File: src/rtl/store_buffer_pkg.sv
// Shared MIPS data-memory definitions used by the store buffer slice.
// Holds the dm word-address width, the datapath word width, the default
// store buffer depth and the layout of one buffered store.
package mips_defs;

    localparam int DM_AW    = 10;
    localparam int WORD_W   = 32;
    localparam int SB_DEPTH = 4;

    typedef struct packed {
        logic [DM_AW-1:0]  addr;
        logic [WORD_W-1:0] data;
        logic [WORD_W-1:0] pc;
    } sb_entry_t;

endpackage

File: src/rtl/store_buffer_if.sv
// Bundle of the datapath store/load signals and the dm port signals seen by
// the store buffer. The slave side is the buffer itself; the master side is
// whatever drives stores/loads and models dm.
interface store_buffer_if;
    import mips_defs::*;

    logic                 st_valid;
    logic [DM_AW+1:2]     st_addr;
    logic [WORD_W-1:0]    st_data;
    logic [WORD_W-1:0]    st_pc;
    logic                 st_ready;

    logic                 ld_req;
    logic [DM_AW+1:2]     ld_addr;
    logic [WORD_W-1:0]    ld_data;
    logic                 ld_stall;

    logic                 mem_write;
    logic [DM_AW+1:2]     mem_addr;
    logic [WORD_W-1:0]    mem_wdata;
    logic [WORD_W-1:0]    mem_pc;
    logic [WORD_W-1:0]    mem_rdata;

    logic                 empty;

    modport slave (
        input  st_valid, st_addr, st_data, st_pc, ld_req, ld_addr, mem_rdata,
        output st_ready, ld_data, ld_stall, mem_write, mem_addr, mem_wdata,
               mem_pc, empty
    );

    modport master (
        output st_valid, st_addr, st_data, st_pc, ld_req, ld_addr, mem_rdata,
        input  st_ready, ld_data, ld_stall, mem_write, mem_addr, mem_wdata,
               mem_pc, empty
    );

endinterface

File: src/rtl/sb_match.sv
// Parallel address compare of a load against every valid store buffer entry.
// Reports whether any entry matches and the index of the youngest match, i.e.
// the one closest behind wr_ptr.
module sb_match
    import mips_defs::*;
#(
    parameter int DEPTH = SB_DEPTH,
    parameter int PTR_W = $clog2(DEPTH)
) (
    input  logic                        ld_req,
    input  logic [DM_AW-1:0]            ld_addr,
    input  logic [DEPTH-1:0][DM_AW-1:0] addrs,
    input  logic [PTR_W-1:0]            wr_ptr,
    input  logic [PTR_W:0]              count,
    output logic                        hit,
    output logic [PTR_W-1:0]            hit_idx
);

    logic [PTR_W-1:0] idx;

    // Walk from the oldest valid entry to the youngest so the youngest match is the one kept.
    always_comb begin
        hit     = 1'b0;
        hit_idx = '0;
        idx     = '0;
        for (int k = DEPTH - 1; k >= 0; k--) begin
            idx = wr_ptr - PTR_W'(k + 1);
            if (ld_req && (k < int'(count)) && (addrs[idx] == ld_addr)) begin
                hit     = 1'b1;
                hit_idx = idx;
            end
        end
    end

endmodule

File: src/rtl/store_buffer.sv
// Word-granular store buffer between the MIPS datapath and the single-port dm.
// Stores are queued and drained to dm in cycles where no load owns the port.
// Optional macro STORE_BUF_FWD_EN: forward load hits from the youngest
// matching entry; without it a hit stalls the load until the entry drains.
module store_buffer
    import mips_defs::*;
#(
    parameter int DEPTH = SB_DEPTH,
    parameter int PTR_W = $clog2(DEPTH)
) (
    input  logic           clk,
    input  logic           reset,
    store_buffer_if.slave  bus
);

    sb_entry_t                   entries [DEPTH];
    logic [DEPTH-1:0][DM_AW-1:0] entry_addrs;
    logic [PTR_W-1:0]            wr_ptr;
    logic [PTR_W-1:0]            rd_ptr;
    logic [PTR_W:0]              count;
    sb_entry_t                   head;
    logic                        full;
    logic                        push;
    logic                        drain;
    logic                        hit;
    logic [PTR_W-1:0]            hit_idx;

    // Flatten the stored addresses for the matcher.
    always_comb begin
        entry_addrs = '0;
        for (int i = 0; i < DEPTH; i++) begin
            entry_addrs[i] = entries[i].addr;
        end
    end

    sb_match #(
        .DEPTH (DEPTH),
        .PTR_W (PTR_W)
    ) u_match (
        .ld_req  (bus.ld_req),
        .ld_addr (bus.ld_addr),
        .addrs   (entry_addrs),
        .wr_ptr  (wr_ptr),
        .count   (count),
        .hit     (hit),
        .hit_idx (hit_idx)
    );

    assign head         = entries[rd_ptr];
    assign full         = (count == (PTR_W + 1)'(DEPTH));
    assign bus.empty    = (count == '0);
    assign bus.st_ready = !full;
    assign push         = bus.st_valid && !full;

`ifdef STORE_BUF_FWD_EN
    assign bus.ld_stall = 1'b0;
    assign bus.ld_data  = hit ? entries[hit_idx].data : bus.mem_rdata;
`else
    logic fwd_unused;
    assign fwd_unused   = ^hit_idx;
    assign bus.ld_stall = hit;
    assign bus.ld_data  = bus.mem_rdata;
`endif

    assign drain = !bus.empty && (!bus.ld_req || bus.ld_stall);

    // The dm port goes to the head store when draining, otherwise to the load.
    always_comb begin
        bus.mem_write = drain;
        bus.mem_addr  = drain ? head.addr : bus.ld_addr;
        bus.mem_wdata = head.data;
        bus.mem_pc    = head.pc;
    end

    // Entry storage is deliberately left uncleared by reset; only the pointers define validity.
    always_ff @(posedge clk) begin
        if (push && !reset) begin
            entries[wr_ptr] <= '{addr: bus.st_addr, data: bus.st_data, pc: bus.st_pc};
        end
    end

    // Pointer and occupancy bookkeeping; reset discards every buffered store.
    always_ff @(posedge clk) begin
        if (reset) begin
            wr_ptr <= '0;
            rd_ptr <= '0;
            count  <= '0;
        end else begin
            if (push) begin
                wr_ptr <= wr_ptr + 1'b1;
            end
            if (drain) begin
                rd_ptr <= rd_ptr + 1'b1;
            end
            case ({push, drain})
                2'b10:   count <= count + 1'b1;
                2'b01:   count <= count - 1'b1;
                default: count <= count;
            endcase
        end
    end

endmodule

File: src/flat_wrapper.sv
// flat-port wrapper written by rule: the top's interface ports become plain ports
module store_buffer_flat import mips_defs::*;
#(
    parameter int DEPTH = SB_DEPTH,
    parameter int PTR_W = $clog2(DEPTH)
)
  (clk, reset, bus_st_valid, bus_st_addr, bus_st_data, bus_st_pc, bus_ld_req, bus_ld_addr, bus_mem_rdata, bus_st_ready, bus_ld_data, bus_ld_stall, bus_mem_write, bus_mem_addr, bus_mem_wdata, bus_mem_pc, bus_empty);
  store_buffer_if bus_i ();
  input  logic clk;
  input  logic reset;
  input wire logic [$bits(bus_i.st_valid)-1:0] bus_st_valid;
  input wire logic [$bits(bus_i.st_addr)-1:0] bus_st_addr;
  input wire logic [$bits(bus_i.st_data)-1:0] bus_st_data;
  input wire logic [$bits(bus_i.st_pc)-1:0] bus_st_pc;
  input wire logic [$bits(bus_i.ld_req)-1:0] bus_ld_req;
  input wire logic [$bits(bus_i.ld_addr)-1:0] bus_ld_addr;
  input wire logic [$bits(bus_i.mem_rdata)-1:0] bus_mem_rdata;
  output wire logic [$bits(bus_i.st_ready)-1:0] bus_st_ready;
  output wire logic [$bits(bus_i.ld_data)-1:0] bus_ld_data;
  output wire logic [$bits(bus_i.ld_stall)-1:0] bus_ld_stall;
  output wire logic [$bits(bus_i.mem_write)-1:0] bus_mem_write;
  output wire logic [$bits(bus_i.mem_addr)-1:0] bus_mem_addr;
  output wire logic [$bits(bus_i.mem_wdata)-1:0] bus_mem_wdata;
  output wire logic [$bits(bus_i.mem_pc)-1:0] bus_mem_pc;
  output wire logic [$bits(bus_i.empty)-1:0] bus_empty;
  assign bus_i.st_valid = bus_st_valid;
  assign bus_i.st_addr = bus_st_addr;
  assign bus_i.st_data = bus_st_data;
  assign bus_i.st_pc = bus_st_pc;
  assign bus_i.ld_req = bus_ld_req;
  assign bus_i.ld_addr = bus_ld_addr;
  assign bus_i.mem_rdata = bus_mem_rdata;
  assign bus_st_ready = bus_i.st_ready;
  assign bus_ld_data = bus_i.ld_data;
  assign bus_ld_stall = bus_i.ld_stall;
  assign bus_mem_write = bus_i.mem_write;
  assign bus_mem_addr = bus_i.mem_addr;
  assign bus_mem_wdata = bus_i.mem_wdata;
  assign bus_mem_pc = bus_i.mem_pc;
  assign bus_empty = bus_i.empty;
  store_buffer #(.DEPTH(DEPTH), .PTR_W(PTR_W)) u_core (.clk(clk), .reset(reset), .bus(bus_i));
endmodule
File: config.mk
export PLATFORM = asap7
export DESIGN_NAME = store_buffer_flat
export DESIGN_NICKNAME = d
export VERILOG_FILES = /design/src/rtl/store_buffer_pkg.sv /design/src/rtl/store_buffer_if.sv /design/src/rtl/sb_match.sv /design/src/rtl/store_buffer.sv /design/src/flat_wrapper.sv
export SDC_FILE = /design/constraint.sdc
export NUM_CORES = 1
export LEC_CHECK = 0
export ABC_AREA = 1
export BUFFER_PORTS_ARGS = -buffer_cell BUFx2_ASAP7_75t_R
export CAP_MARGIN = 20
export CORE_ASPECT_RATIO = 0.8
export CORE_UTILIZATION = 43
export CORNER = WC
export CTS_CLUSTER_SIZE = 14
export DETAILED_ROUTE_END_ITERATION = 12
export GPL_TIMING_DRIVEN = 0
export SLEW_MARGIN = 0
export SYNTH_ARGS = -nofsm -noshare
export SYNTH_HDL_FRONTEND = slang
export SYNTH_SLANG_ARGS = --single-unit
File: constraint.sdc
# times in ps, capacitances in fF
create_clock -name clk -period 680 [get_ports clk]
set_input_delay 0 -clock clk [delete_from_list [all_inputs] [get_ports clk]]
set_output_delay 0 -clock clk [all_outputs]
set_load 10 [all_outputs]
# [Word level (Yosys, flattened, before mapping)]
# Memory sizes are Yosys's and may differ from the RTL's. A register that Yosys moved wholly into a read port is not among the register bits.
# Cells that the tools add are included.
# Widths: inputs -> output; s select.
[classes] n_addsub=7 magnitude_cmp=8 eq_ne=7 n_mux=18 reduce_logical=18
[op_table] cell="$bmux 10 s2" count=4
[op_table] cell="$mux 10" count=5
[op_table] cell="$eq 10x10->1" count=4
[op_table] cell="$lt 2x3->1 const B" count=4
[op_table] cell="$logic_and 1x1->1" count=11
[op_table] cell="$lt 1x3->1 const A" count=2
[op_table] cell="$lt 2x3->1 const A" count=2
[op_table] cell="$mux 1" count=6
[op_table] cell="$pmux 3 s2" count=1
[op_table] cell="$add 2x1->2 const B" count=2
[op_table] cell="$logic_not 1->1" count=4
[op_table] cell="$mux 2" count=2
[op_table] cell="$sub 2x2->2 const B" count=2
[op_table] cell="$add 3x1->3 const B" count=1
[op_table] cell="$eq 3x3->1 const B" count=1
[op_table] cell="$logic_not 3->1" count=1
[op_table] cell="$sub 3x1->3 const B" count=1
[op_table] cell="$eq 2x1->1 const B" count=1
[op_table] cell="$eq 2x2->1 const B" count=1
[op_table] cell="$reduce_bool 2->1" count=1
[op_table] cell="$sub 2x1->2 const B" count=1
[op_table] cell="$logic_or 1x1->1" count=1
[totals] ff_bits=7 mem_bits_rw=296 input_bits=120 out_inout_bits=110 word_cells=62 n_memories=1
[memory_table] name="u_core.entries" depth=4 width=74 rd=5 rd_clocked_by_memory_dff=1 wr=1 line="store_buffer.sv:16" rtl="sb_entry_t entries [DEPTH];"

# [Logic depth before layout (Yosys ltp)]
# Gate-level depths: netlist of run 1.
[depth] word_depth=12 depth_mapped=18 depth_no_buf=15

# [By module]
# From an unflattened synthesis of run 1, not the netlist that was laid out.
[hier_totals] hier_cells=2122 area_unflattened_um2=255.660
[by_module_without_submodules] mod="store_buffer" n_inst=1 cells_per_inst=1527 area_each_um2=199.061
[by_module_without_submodules] mod="sb_match" n_inst=1 cells_per_inst=595 area_each_um2=56.600

# [Worst setup path after synthesis of run 1]
# Ideal clock, no wire load.
[synth_path] path_type="reg-to-output" from="reg u_core.wr_ptr[0]" to="out bus_mem_addr[6]" arrival_ps=626.2 path_slack_ps=53.8 stages_incl_launch_ff=19 n_path_buf=4 path_cell_list="DFFHQNx1 BUFx6f INVx5 BUFx4f NOR2x1 NOR2x1 NAND2x1 AOI21x1 NOR2x1 NAND2x1 NOR2x1 NAND2x1 OAI21x1 NOR2x1 AOI21x1 BUFx6f BUFx12f AND3x1 AOI21x1"
[synth_via] elab_chain_len=11 word_cells_on_any_way=26
[synth_rtl] item="from (decl)" line="store_buffer.sv:18" rtl="logic [PTR_W-1:0] wr_ptr;"
[synth_rtl] item="from (signal assigned)" line="store_buffer.sv:90" rtl="wr_ptr <= wr_ptr + 1'b1;"
[synth_rtl] item="$sub 2x2->2 or $bmux 10 s2 (tied branches)" line="sb_match.sv:27, sb_match.sv:28"
[synth_rtl] item="$bmux 10 s2 or $mux 10 (tied branches)" line="sb_match.sv:28" rtl="if (ld_req && (k < int'(count)) && (addrs[idx] == ld_addr)) begin"
[synth_rtl] item="$mux 10 (implied by the code) or $eq 10x10->1 (tied branches)" line="sb_match.sv:28"
[synth_rtl] item="$eq 10x10->1 or $logic_and 1x1->1 (tied branches)" line="sb_match.sv:28"
[synth_rtl] item="$logic_and 1x1->1 or $mux 1 (tied branches)" line="sb_match.sv:28"
[synth_rtl] item="$mux 1 (2 in series)" line="sb_match.sv:28"
[synth_rtl] item="$mux 1 (*)" line="sb_match.sv:28"
[synth_rtl] item="$logic_or 1x1->1 (*)" line="store_buffer.sv:65" rtl="assign drain = !bus.empty && (!bus.ld_req || bus.ld_stall);"
[synth_rtl] item="$logic_and 1x1->1 (*)" line="store_buffer.sv:65"
[synth_rtl] item="via bus_mem_write" line="flat_wrapper.sv:21" rtl="output wire logic [$bits(bus_i.mem_write)-1:0] bus_mem_write;"
[synth_rtl] item="$mux 10 (*)" line="store_buffer.sv:70" rtl="bus.mem_addr = drain ? head.addr : bus.ld_addr;"
[synth_rtl] item="to (decl)" line="flat_wrapper.sv:22" rtl="output wire logic [$bits(bus_i.mem_addr)-1:0] bus_mem_addr;"
# Mark *: on every way through the listed nets, which the timed path passes. The rest lies on a longest branch. The select of a mux whose other input is x is not followed.

# [Worst setup path in the final report of run 1]
[layout_path] from="reg u_core.wr_ptr[0]" to="out bus_mem_addr[3]"
[layout_via] elab_chain_len=11 word_cells_on_any_way=26
[layout_rtl] item="$sub 2x2->2 or $bmux 10 s2 (tied branches)" line="sb_match.sv:27, sb_match.sv:28"
[layout_rtl] item="$bmux 10 s2 or $mux 10 (tied branches)" line="sb_match.sv:28"
[layout_rtl] item="$mux 10 (implied by the code) or $eq 10x10->1 (tied branches)" line="sb_match.sv:28"
[layout_rtl] item="$eq 10x10->1 or $logic_and 1x1->1 (tied branches)" line="sb_match.sv:28"
[layout_rtl] item="$logic_and 1x1->1 or $mux 1 (tied branches)" line="sb_match.sv:28"
[layout_rtl] item="$mux 1 (2 in series)" line="sb_match.sv:28"
[layout_rtl] item="$mux 1 (*)" line="sb_match.sv:28"
[layout_rtl] item="$logic_or 1x1->1 (*)" line="store_buffer.sv:65"
[layout_rtl] item="$logic_and 1x1->1 (*)" line="store_buffer.sv:65"
[layout_rtl] item="$mux 10 (*)" line="store_buffer.sv:70"
# Every way passes the cells marked *; elsewhere a longest branch is shown, timed or not. The select of a mux whose other input is x is not followed.

==> results of run 1 <==
-- metrics by stage --
| stage | instance area, um^2 | setup WS [ps] | setup TNS (ps) | hold slack [ps] |
|---|---|---|---|---|
| after floorplan | 240.3 | 53.79 | 0 | -8.678 |
| after global placement | 260.0 | -36.47 | -129.0 | 28.48 |
| after detailed placement | 260.0 | -34.09 | -122.3 | 27.99 |
| after CTS | 301.8 | -133.8 | -1318 | 0.05054 |
| after global routing | 302.9 | -153.9 | -1668 | 2.206 |
| final | 302.9 | -126.5 | -1328 | 6.076 |
-- cell type report --
type | instances | area [um^2] | area share (%)
tap | 196 | 5.715 | 1.887
clock buffer | 26 | 7.786 | 2.571
buffer | 190 | 16.17 | 5.338
sequential | 305 | 88.94 | 29.36
clock inverter | 1 | 0.4374 | 0.1444
timing repair buffer | 616 | 46.32 | 15.29
inverter | 64 | 2.974 | 0.9820
multi-input combinational | 1443 | 134.5 | 44.42
-- cell usage in the layout, fill, tap and decap left out, drive strengths merged, types with 10 or more instances in the layout --
cell type,instances
INV,64
NOR2,429
AND2,19
OAI21,87
BUF,832
AO21,599
AND3,16
NAND3,15
AOI21,79
DFFHQN,305
OA21,10
NAND2,171
XOR2,10
-- logic make-up (layout without fill, tap and decap cells) --
family / Yosys count / after routing / synth area share (%)
AO/OA/AOI/OAI: 775 / 775 / 30.29
XOR/XNOR: 11 / 11 / 0.7342
buffers and inverters: 254 / 897 / 7.336
flip-flops: 305 / 305 / 37.01
AND/OR/NAND/NOR: 657 / 657 / 24.63
-- registers in the layout, indices dropped and copies added (netlist names), named ones only --
signal / count
u_core.entries: 296
u_core.count: 3
u_core.rd_ptr: 2
u_core.wr_ptr: 2
-- power by group through the flow --
stage                     clock network (mW)  logic, mW  registers [mW]
after floorplan                            0      0.752           0.786
final                                  0.346      0.974           0.791
after global placement                     0      0.877           0.799
after detailed placement                   0      0.884           0.800
after global routing                   0.362       1.01           0.800
after CTS                              0.348      0.968           0.791
-- routing by layer --
| layer | track usage (%) | vias up |
|---|---|---|
| M1 | - | 7849 |
| M2 | 29.83 | 10914 |
| M3 | 23.21 | 1222 |
| M4 | 3.409 | 182 |
| M5 | 1.604 | 0 |
| M6 | 0 | 0 |
| M7 | 0 | - |
-- worst register-to-register path, stage by stage, from the launching register on --
cell	delay (ps)
DFFHQNx1	94
BUFx6f	44
INVx8	19
BUFx12f	38
BUFx3	32
NAND2x1	25
AOI21x1	25
OAI21x1	24
NAND2x1	19
NAND2x1	24
NOR2x1	25
NAND3x1	34
OAI21x1	36
NOR2x1	32
AOI21x1	24
BUFx3	33
BUFx6f	27
BUFx2	30
XOR2x2	46
AND2x2	34
NOR2x1	17
-- path summary, 6_finish.rpt --
| check | startpoint | to | slack (ps) | cells after the start |
|---|---|---|---|---|
| setup / recovery | u_core.wr_ptr[0]$_SDFFE_PP0P_ | bus_mem_addr[3] | -126 | 17 |
| hold / removal | bus_st_pc[24] | u_core.entries[0][24]$_DFFE_PP_ | 6 | 6 |
| setup reg to reg | u_core.wr_ptr[0]$_SDFFE_PP0P_ | u_core.count[0]$_SDFFE_PP0P_ | -20 | 20 |
| hold reg to reg | u_core.rd_ptr[1]$_SDFFE_PP0P_ | u_core.rd_ptr[1]$_SDFFE_PP0P_ | 105 | 2 |
-- what timing repair did --
action | 4_1_cts | 5_1_grt
setup endpoints to repair | 12 | 14
hold buffers | 400 | 0
pin swaps | 3 | 12
gates resized for setup | 93 | 10
setup buffers | 11 | 8
endpoints found under the hold margin | 305 | 0
gates cloned | 4 | 1
==> metrics.txt, run 1 <==
Worst slew margin 54.86%; sequential cell area fraction in the yosys report 37.01%; Non-Filler Instances 2841; Switching Fraction 38.09%; Critical Path Fanout Max 10; share of cells above drive strength 1 33.69%; Synth area leader DFFHQNx1; Yosys cell types 24; hpwl dp 4682 um; ranking of synthesized cells by area DFFHQNx1 37%, AO21x1 22%, NOR2x1 16%; Die Wd 28.43 um; Yosys reg bits 305; fin. max-slew vios 0; post-synthesis async set-or-reset flop share 0%; H-Tree Depth 1; Worst-Margin Slew 144.4 ps; cell count after synthesis 2002; ANT nets after route 0; CTS tree built; combinational group share of total power 46.1%; Top delay family on crit path buffers and inverters; die area 657.9 um^2; Worst setup SP type flip-flop; P&R area growth vs syn 26.05%; min cycle time layout 806.5 ps; Worst-Skew Late Latency 142 ps; total power 2.111 mW; vias per inst 7.099; final setup margin -126.5 ps; most common flop cell mapped by yosys DFFHQNx1; ANT cells 0; fin crit share 118.6%; Fill cells 3003; nets@finish 2765; most frequent cell after synthesis AO21x1; Buffers on Ports 192; CP peak stage delay 94 ps; Max-Cap Viols 0; Arr. time, crit path 806 ps; Synth top cells by count 599 x AO21x1, 429 x NOR2x1, 305 x DFFHQNx1; I/O pin count 230; die height 23.14 um; Max VDD drop 3500 uV; Placed Cells 2390; violated checks setup timing; global-route wire length before repair 10030 um; worst path cell trace BUFx6f, XNOR2x2, BUFx12f, OAI21x1, AOI21x1, NOR2x1, NAND2x1, NOR2x1, NAND2x1, OAI21x1, NOR2x1, AOI21x1, BUFx6f, BUFx4f, NOR2x1, AO21x1, BUFx4f; routed wl M3 3055 um; Clock Skews 20.11 ps; Crit. End Element output port; critical path class reg -> out; share of the synthesized area in the top cell type 37.01%; CP most frequent cell NOR2x1; Wirelength per Cell 2.353 um; DR iter-0 viols 286; Worst-path clk slew 20 ps; sw power 0.8039 mW; GPL Wtd Cong 0.6075; Clock Sinks 305; CP max stage cell DFFHQNx1; std cell rows 78; clock power share 16.4%; leakage 3472 nW; Initial Utilization 43.30%; hold crit path type in -> reg; CTS Root Cell BUFx8; WL M2 2742 um; status complete, but fails checks; drt drc 0; overall routed net length 6685 um; Via Count 20.17k; largest net degree at the start of global routing 15; Post-Syn Area 240.3 um^2; gr ovfl total 0; WL M4 728 um; Clock Tree Buf Depth 3; Mapped Nets 2122; Critical Path RT 680 ps; First-pass DRT Iterations 4; core area 555.0 um^2; TritonCTS Buffers 25; Top Metal Used M5; synth warn 1; Int Power 1.303 mW; GRT Resource Usage Total 11.92%; pwr/cell area 6968 nW/um^2; WP buf/inv 5; post-layout util 54.58%; vias in the first global route 18.93k; unrepaired setup endpoints after global routing true; register share of total power 37.5%; Fmax 1240 MHz; Final Hold Fails 0; mean post-synth cell area 0.1200 um^2; setup violators final 14
No activity file was read; power rests on OpenSTA's default activity.
==> run 2, diff against run 1 <==
- TNS_END_PERCENT: not set -> 5
==> run 2 against run 1 <==
  * The run still ends with setup timing unresolved
  * Global-route usage down 0.12 points
  * Register-to-register slack better by 36 ps
  * Critical endpoint is now bus_mem_addr[6]
  * Non-clock buffer count down 13
  * Via count shrank 0.20%
  * Core utilization down 0.51 points
  * First-iteration DRC count down 6.6%
  * Highest routed layer unchanged
==> metrics.txt, run 2 (synthesized netlist as in run 1, its figures left out) <==
global-route wire length before repair 9952 um (-0.80%); GPL Wtd Cong 0.6075 (unchanged); final instance area 300.1 um^2 (-0.93%); Worst-Margin Slew 144.2 ps (-0.1872 ps); Max-Cap Viols 0 (unchanged); Worst Hold Launch bus_st_pc[24]; min cycle time layout 803.2 ps (-3.279 ps); core area 555.0 um^2 (unchanged); GRT Resource Usage Total 11.80% (-0.12 points); Worst setup SP type flip-flop; Critical Path RT 680 ps (about the same); largest net degree at the start of global routing 15 (unchanged); most common cell after layout, fill and taps aside BUFx2; drt drc 0 (unchanged); die height 23.14 um (unchanged); I/O pin count 230 (unchanged); placed inst area 260.0 um^2 (unchanged); Worst slew margin 54.92% (+0.058 points); WL M4 714 um (-1.9%); setup violators final 12 (-2); First-pass DRT Iterations 4 (unchanged); Max VDD drop 3496 uV (-0.14%); Via Count 20.13k (-0.20%); R2R Path Start u_core.wr_ptr[0]$_SDFFE_PP0P_; Crit. End Element output port; Final Hold Fails 0 (unchanged); vias per inst 7.117 (+0.26%); ANT cells 0 (unchanged); share of cells above drive strength 1 33.02% (-0.67 points); Worst-path clk slew 20 ps (about the same); die area 657.9 um^2 (unchanged); TritonCTS Buffers 25 (unchanged); hold crit path type in -> reg; hpwl dp 4682 um (unchanged); Clock Tree Buf Depth 3 (unchanged); Wirelength per Cell 2.337 um (-0.68%); final setup margin -123.2 ps (+3.279 ps); nets@finish 2752 (-0.47%); Buffers on Ports 192 (unchanged); P&R area growth vs syn 24.87%; WL M2 2697 um (-1.6%); Fmax 1245 MHz (+0.41%); overall routed net length 6609 um (-1.1%); status complete, but fails checks; Critical Path Fanout Max 10 (unchanged); CTS tree built; gr ovfl total 0 (unchanged); std cell rows 78 (unchanged); setup TNS -1202 ps (+125.7 ps); Die Wd 28.43 um (unchanged); leakage 3406 nW (-1.9%); ANT nets after route 0 (unchanged); Clock Skews 20.66 ps (+0.5561 ps); max reg flops 296 (unchanged); DR iter-0 viols 267 (-6.6%); reg2reg setup slack 16 ps (+36 ps); Worst R2R Path Depth 17 (-15%); fin crit share 118.1% (-0.48 points); fin. max-slew vios 0 (unchanged); hold path depth 6 (unchanged); Initial Utilization 43.30% (unchanged); register name with the most flops u_core.entries; H-Tree Depth 1 (unchanged); critical path class reg -> out; worst r2r dst u_core.count[0]$_SDFFE_PP0P_; unrepaired setup endpoints after global routing true; Worst-Skew Late Latency 143 ps (about the same); Arr. time, crit path 803 ps (-3 ps); CTS Root Cell BUFx8; most frequent cells in the layout 750 x BUFx2, 599 x AO21x1, 427 x NOR2x1; largest registers u_core.entries x296, u_core.count x3; WHS 5.659 ps (-0.4163 ps); worst hold endpoint u_core.entries[0][24]$_DFFE_PP_; vias in the first global route 18.85k (-0.43%); routed wl M3 3028 um (-0.88%); pwr/cell area 6993 nW/um^2 (+0.35%); dpl ws -34.09 ps (unchanged); Clock Sinks 305 (unchanged); violated checks setup timing
run 2: changes by cell type in the layout (fill, tap and decap cells not counted), sizes merged:
cell / change
BUF: -13
run 2: report_power, final:
part	internal (mW)	leakage [nW]	switching, mW
clock network	0.193	175	0.152
registers	0.676	941	0.114
logic	0.427	2290	0.533
run 2: critical path: stages (launching register included):
cell	delay [ps]
DFFHQNx1	79
BUFx6f	43
XOR2x2	59
BUFx2	67
OAI21x1	35
OAI21x1	18
AOI21x1	20
NAND2x1	30
NOR2x1	20
NAND2x1	21
OAI21x1	28
NOR2x1	31
AOI21x1	30
BUFx6f	38
BUFx12f	31
AND3x1	28
AOI21x1	28
BUFx6f	45
run 2: layout make-up:
class	count	area (um^2)
plain buffers	190	15.51
clock buffers	26	7.786
clock inverters	1	0.4374
fillers	3018	254.9
inverters	64	2.901
multi-input cells	1443	134.0
flip-flops and latches	305	88.94
well taps	196	5.715
repair buffers	603	44.80
run 2: worst max path at each step:
stage	cells after the start	from	slack [ps]	end
after CTS	19	u_core.wr_ptr[0]$_SDFFE_PP0P_	-140	bus_mem_addr[6]
after detailed placement	18	u_core.wr_ptr[0]$_SDFFE_PP0P_	-34	bus_mem_addr[6]
after global routing	19	u_core.wr_ptr[0]$_SDFFE_PP0P_	-152	bus_mem_addr[6]
final	17	u_core.wr_ptr[0]$_SDFFE_PP0P_	-123	bus_mem_addr[6]
after global placement	18	u_core.wr_ptr[0]$_SDFFE_PP0P_	-36	bus_mem_addr[6]
after floorplan	18	u_core.wr_ptr[0]$_SDFFE_PP0P_	54	bus_mem_addr[6]
run 2: stage by stage:
step / util [%] / instances / power [mW]
6_report: 54.07 / 2828 / 2.098
5_1_grt: 54.07 / 2828 / 2.162
4_1_cts: 53.95 / 2824 / 2.096
3_5_place_dp: 46.85 / 2390 / 1.684
3_3_place_gp: 46.85 / 2390 / 1.677
2_1_floorplan: - / 2002 / 1.538
run 2: what timing repair did:
item	CTS	global route
hold buffers	400	0
pin swaps	3	3
gates resized for setup	51	9
cloned	0	0
setup buffers	7	4
hold endpoints to repair	305	0
setup endpoints to repair	12	14
run 2: per-layer routing:
layer,vias up,track usage (%),part of all wire [%]
M5,0,1.616,2.5
M3,1242,23.03,46
M2,10869,29.59,41
M1,7824,-,-
M7,-,0,0
M4,191,3.244,11
M6,0,0,0
==> run 3, diff against run 2 <==
- ABC_AREA: 1 -> 0
==> run 3 against run 2 <==
  * The flow still finishes with violations (setup timing)
  * Via count down 1.4%
  * Clock skew is 4.6 ps lower
  * Non-clock buffer count decreased by 14
  * Global-route usage is 0.27 points lower
  * Count of clock-buffer cells in the layout unchanged
  * Routed wire length down 3.2%
  * Final cell count down 1.6%
  * Setup slack lost 40 ps
  * Critical path type unchanged
  * Critical endpoint unchanged
  * Highest routed layer unchanged
==> metrics.txt, run 3 <==
status complete, but fails checks; violated checks setup timing; Top delay family on crit path simple AND/OR/NAND/NOR gates; largest registers u_core.entries x296, u_core.count x3; most frequent cell after synthesis AO21x1; Max-Cap Viols 0 (unchanged); vias per inst 7.131 (+0.20%); I/O pin count 230 (unchanged); worst path cell trace BUFx12, BUFx12f, AND2x4, AO21x2, OA211x2, OR4x1, AO221x1, OR5x1, AND4x2, BUFx6f, OR4x1, OA21x2, BUFx6f; most common cell after layout, fill and taps aside BUFx2; GPL Wtd Cong 0.6133 (+0.95%); CTS tree built; CP peak stage delay 79 ps (about the same); combinational group share of total power 42.0% (-3.8 points); share of cells above drive strength 1 40.36% (+7.3 points); most common flop cell mapped by yosys DFFHQNx1; Synth area leader DFFHQNx1; overall routed net length 6397 um (-3.2%); Worst-path clk slew 19 ps (about the same); WP buf/inv 4 (-1); clock power share 17.4% (+0.9 points); min cycle time layout 843.6 ps (+40.36 ps); setup violators final 16 (+4); Worst-Skew Late Latency 140 ps (-3 ps); ANT cells 0 (unchanged); Clock Tree Buf Depth 3 (unchanged); fin crit share 124.1% (+5.9 points); setup TNS -1598 ps (-395.7 ps); Worst-Margin Slew 118.4 ps (-25.84 ps); Mapped Nets 2086 (-1.7%); hpwl dp 4532 um (-3.2%); Yosys cell types 40 (+67%); Buffers on Ports 191 (-0.52%); vias in the first global route 18.29k (-2.9%); total power 1.973 mW (-6.0%); die area 647.8 um^2 (-1.5%); std cell rows 77 (-1.3%); ranking of synthesized cells by area DFFHQNx1 38%, AO21x1 17%, NOR2x1 14%; drt drc 0 (unchanged); Worst setup SP type flip-flop; register name with the most flops u_core.entries; CTS Root Cell BUFx8; fin. max-slew vios 0 (unchanged); synth warn 1 (unchanged); Worst Hold Launch bus_st_data[25]; unrepaired setup endpoints after global routing true; WHS 5.297 ps (-0.3624 ps); crit path launch u_core.wr_ptr[0]$_SDFFE_PP0P_; Critical Path Fanout Max 10 (unchanged); Arr. time, crit path 844 ps (+40 ps); Crit. End Element output port; H-Tree Depth 1 (unchanged); Fmax 1185 MHz (-4.8%); final setup margin -163.6 ps (-40.36 ps); P&R area growth vs syn 24.93% (about the same); Initial Utilization 43.48% (+0.19 points); DR iter-0 viols 373 (+40%); post-layout util 54.33% (+0.26 points); die height 22.97 um (-0.76%); sequential cell area fraction in the yosys report 37.64% (+0.63 points); most frequent cells in the layout 739 x BUFx2, 457 x AO21x1, 370 x NOR2x1; share of the synthesized area in the top cell type 37.64% (+0.63 points); placed inst area 255.8 um^2 (-1.6%); final instance area 295.2 um^2 (-1.6%); Post-Syn Area 236.3 um^2 (-1.7%); cell count after synthesis 1966 (-1.8%); ANT nets after route 0 (unchanged); mean post-synth cell area 0.1202 um^2 (+0.13%); post-synthesis async set-or-reset flop share 0% (unchanged); hold crit path type in -> reg; Clock Sinks 305 (unchanged); nets@finish 2709 (-1.6%); max reg flops 296 (unchanged); Critical Path RT 680 ps (about the same); Die Wd 28.21 um (-0.78%); Via Count 19.84k (-1.4%); Worst slew margin 63.00% (+8.1 points); leakage 3484 nW (+2.3%); Clock Skews 16.06 ps (-4.600 ps); Synth top cells by count 459 x AO21x1, 370 x NOR2x1, 305 x DFFHQNx1; largest net degree at the start of global routing 15 (unchanged); core area 543.4 um^2 (-2.1%); global-route wire length before repair 9656 um (-3.0%); sw power 0.6872 mW (-14%); GRT Resource Usage Total 11.53% (-0.27 points); Max VDD drop 2172 uV (-38%); R2R Path Start u_core.wr_ptr[0]$_SDFFE_PP0P_; Yosys reg bits 305 (unchanged); Switching Fraction 34.83% (-3.3 points); gr ovfl total 0 (unchanged); Final Hold Fails 0 (unchanged); Int Power 1.283 mW (-1.0%); critical path class reg -> out; CP max stage cell DFFHQNx1; pwr/cell area 6685 nW/um^2 (-4.4%); First-pass DRT Iterations 4 (unchanged); TritonCTS Buffers 25 (unchanged); register share of total power 40.6% (+2.9 points); Wirelength per Cell 2.299 um (-1.6%)
-- run 3: power groups by stage --
stage / Sequential [mW] / Combinational, mW / Clock [mW]
floorplan: 0.795 / 0.645 / 0
global placement: 0.808 / 0.750 / 0
detailed placement: 0.810 / 0.755 / 0
CTS: 0.799 / 0.822 / 0.347
global route: 0.809 / 0.864 / 0.360
finish: 0.801 / 0.829 / 0.344
-- run 3: metal layers --
layer	wire length (um)	share of wire (%)	GRT usage, %	up-vias
M7	0	0	0	-
M6	0	0	0	0
M5	159	2.5	1.861	0
M4	576	9.0	2.535	185
M3	2951	46	22.74	1171
M2	2710	42	28.94	10747
M1	-	-	-	7735
-- run 3: cells by family after synthesis --
| group | Yosys count | synth area share (%) |
|---|---|---|
| flops | 305 | 37.64 |
| xor+xnor | 31 | 2.104 |
| compound gates | 662 | 27.48 |
| buf+inv | 360 | 9.435 |
| simple gates | 608 | 23.34 |
-- run 3: stage by stage --
stage / worst slack (ps) / instances
CTS: -161.2 / 2777
finish: -163.6 / 2782
detailed placement: -77.60 / 2350
floorplan: 46.86 / 1966
global placement: -79.65 / 2350
global route: -174.1 / 2782
-- run 3: final cells by class --
cell class	instances	area, um^2
multi-input cells	1301	125.3
repair buffers	596	44.32
clock buffers	26	7.786
clock inverters	1	0.4374
flip-flops and latches	305	88.94
inverters	177	7.771
well taps	193	5.628
fillers	3059	248.2
plain buffers	183	15.03
-- run 3: path summary, 6_finish.rpt --
check | endpoint | slack, ps | cells after the start
worst max register to register | flip-flop | -8 | 13
worst min register to register | u_core.entries[0][12]$_DFFE_PP_ | 102 | 2
worst min-delay path | u_core.entries[0][57]$_DFFE_PP_ | 5 | 6
worst max-delay path | bus_mem_addr[6] | -164 | 13
-- run 3: what timing repair did --
item	4_1_cts	5_1_grt
hold buffers	393	0
gates cloned	0	1
resized for setup	42	25
setup buffers	7	4
hold endpoints to repair	305	0
pin swaps	10	13
setup endpoints to repair	17	15
-- run 3: worst min-delay path: cells and delay by family --
kind / cells / cell delay [ps]
buf+inv: 5 / 133
compound gates: 1 / 32
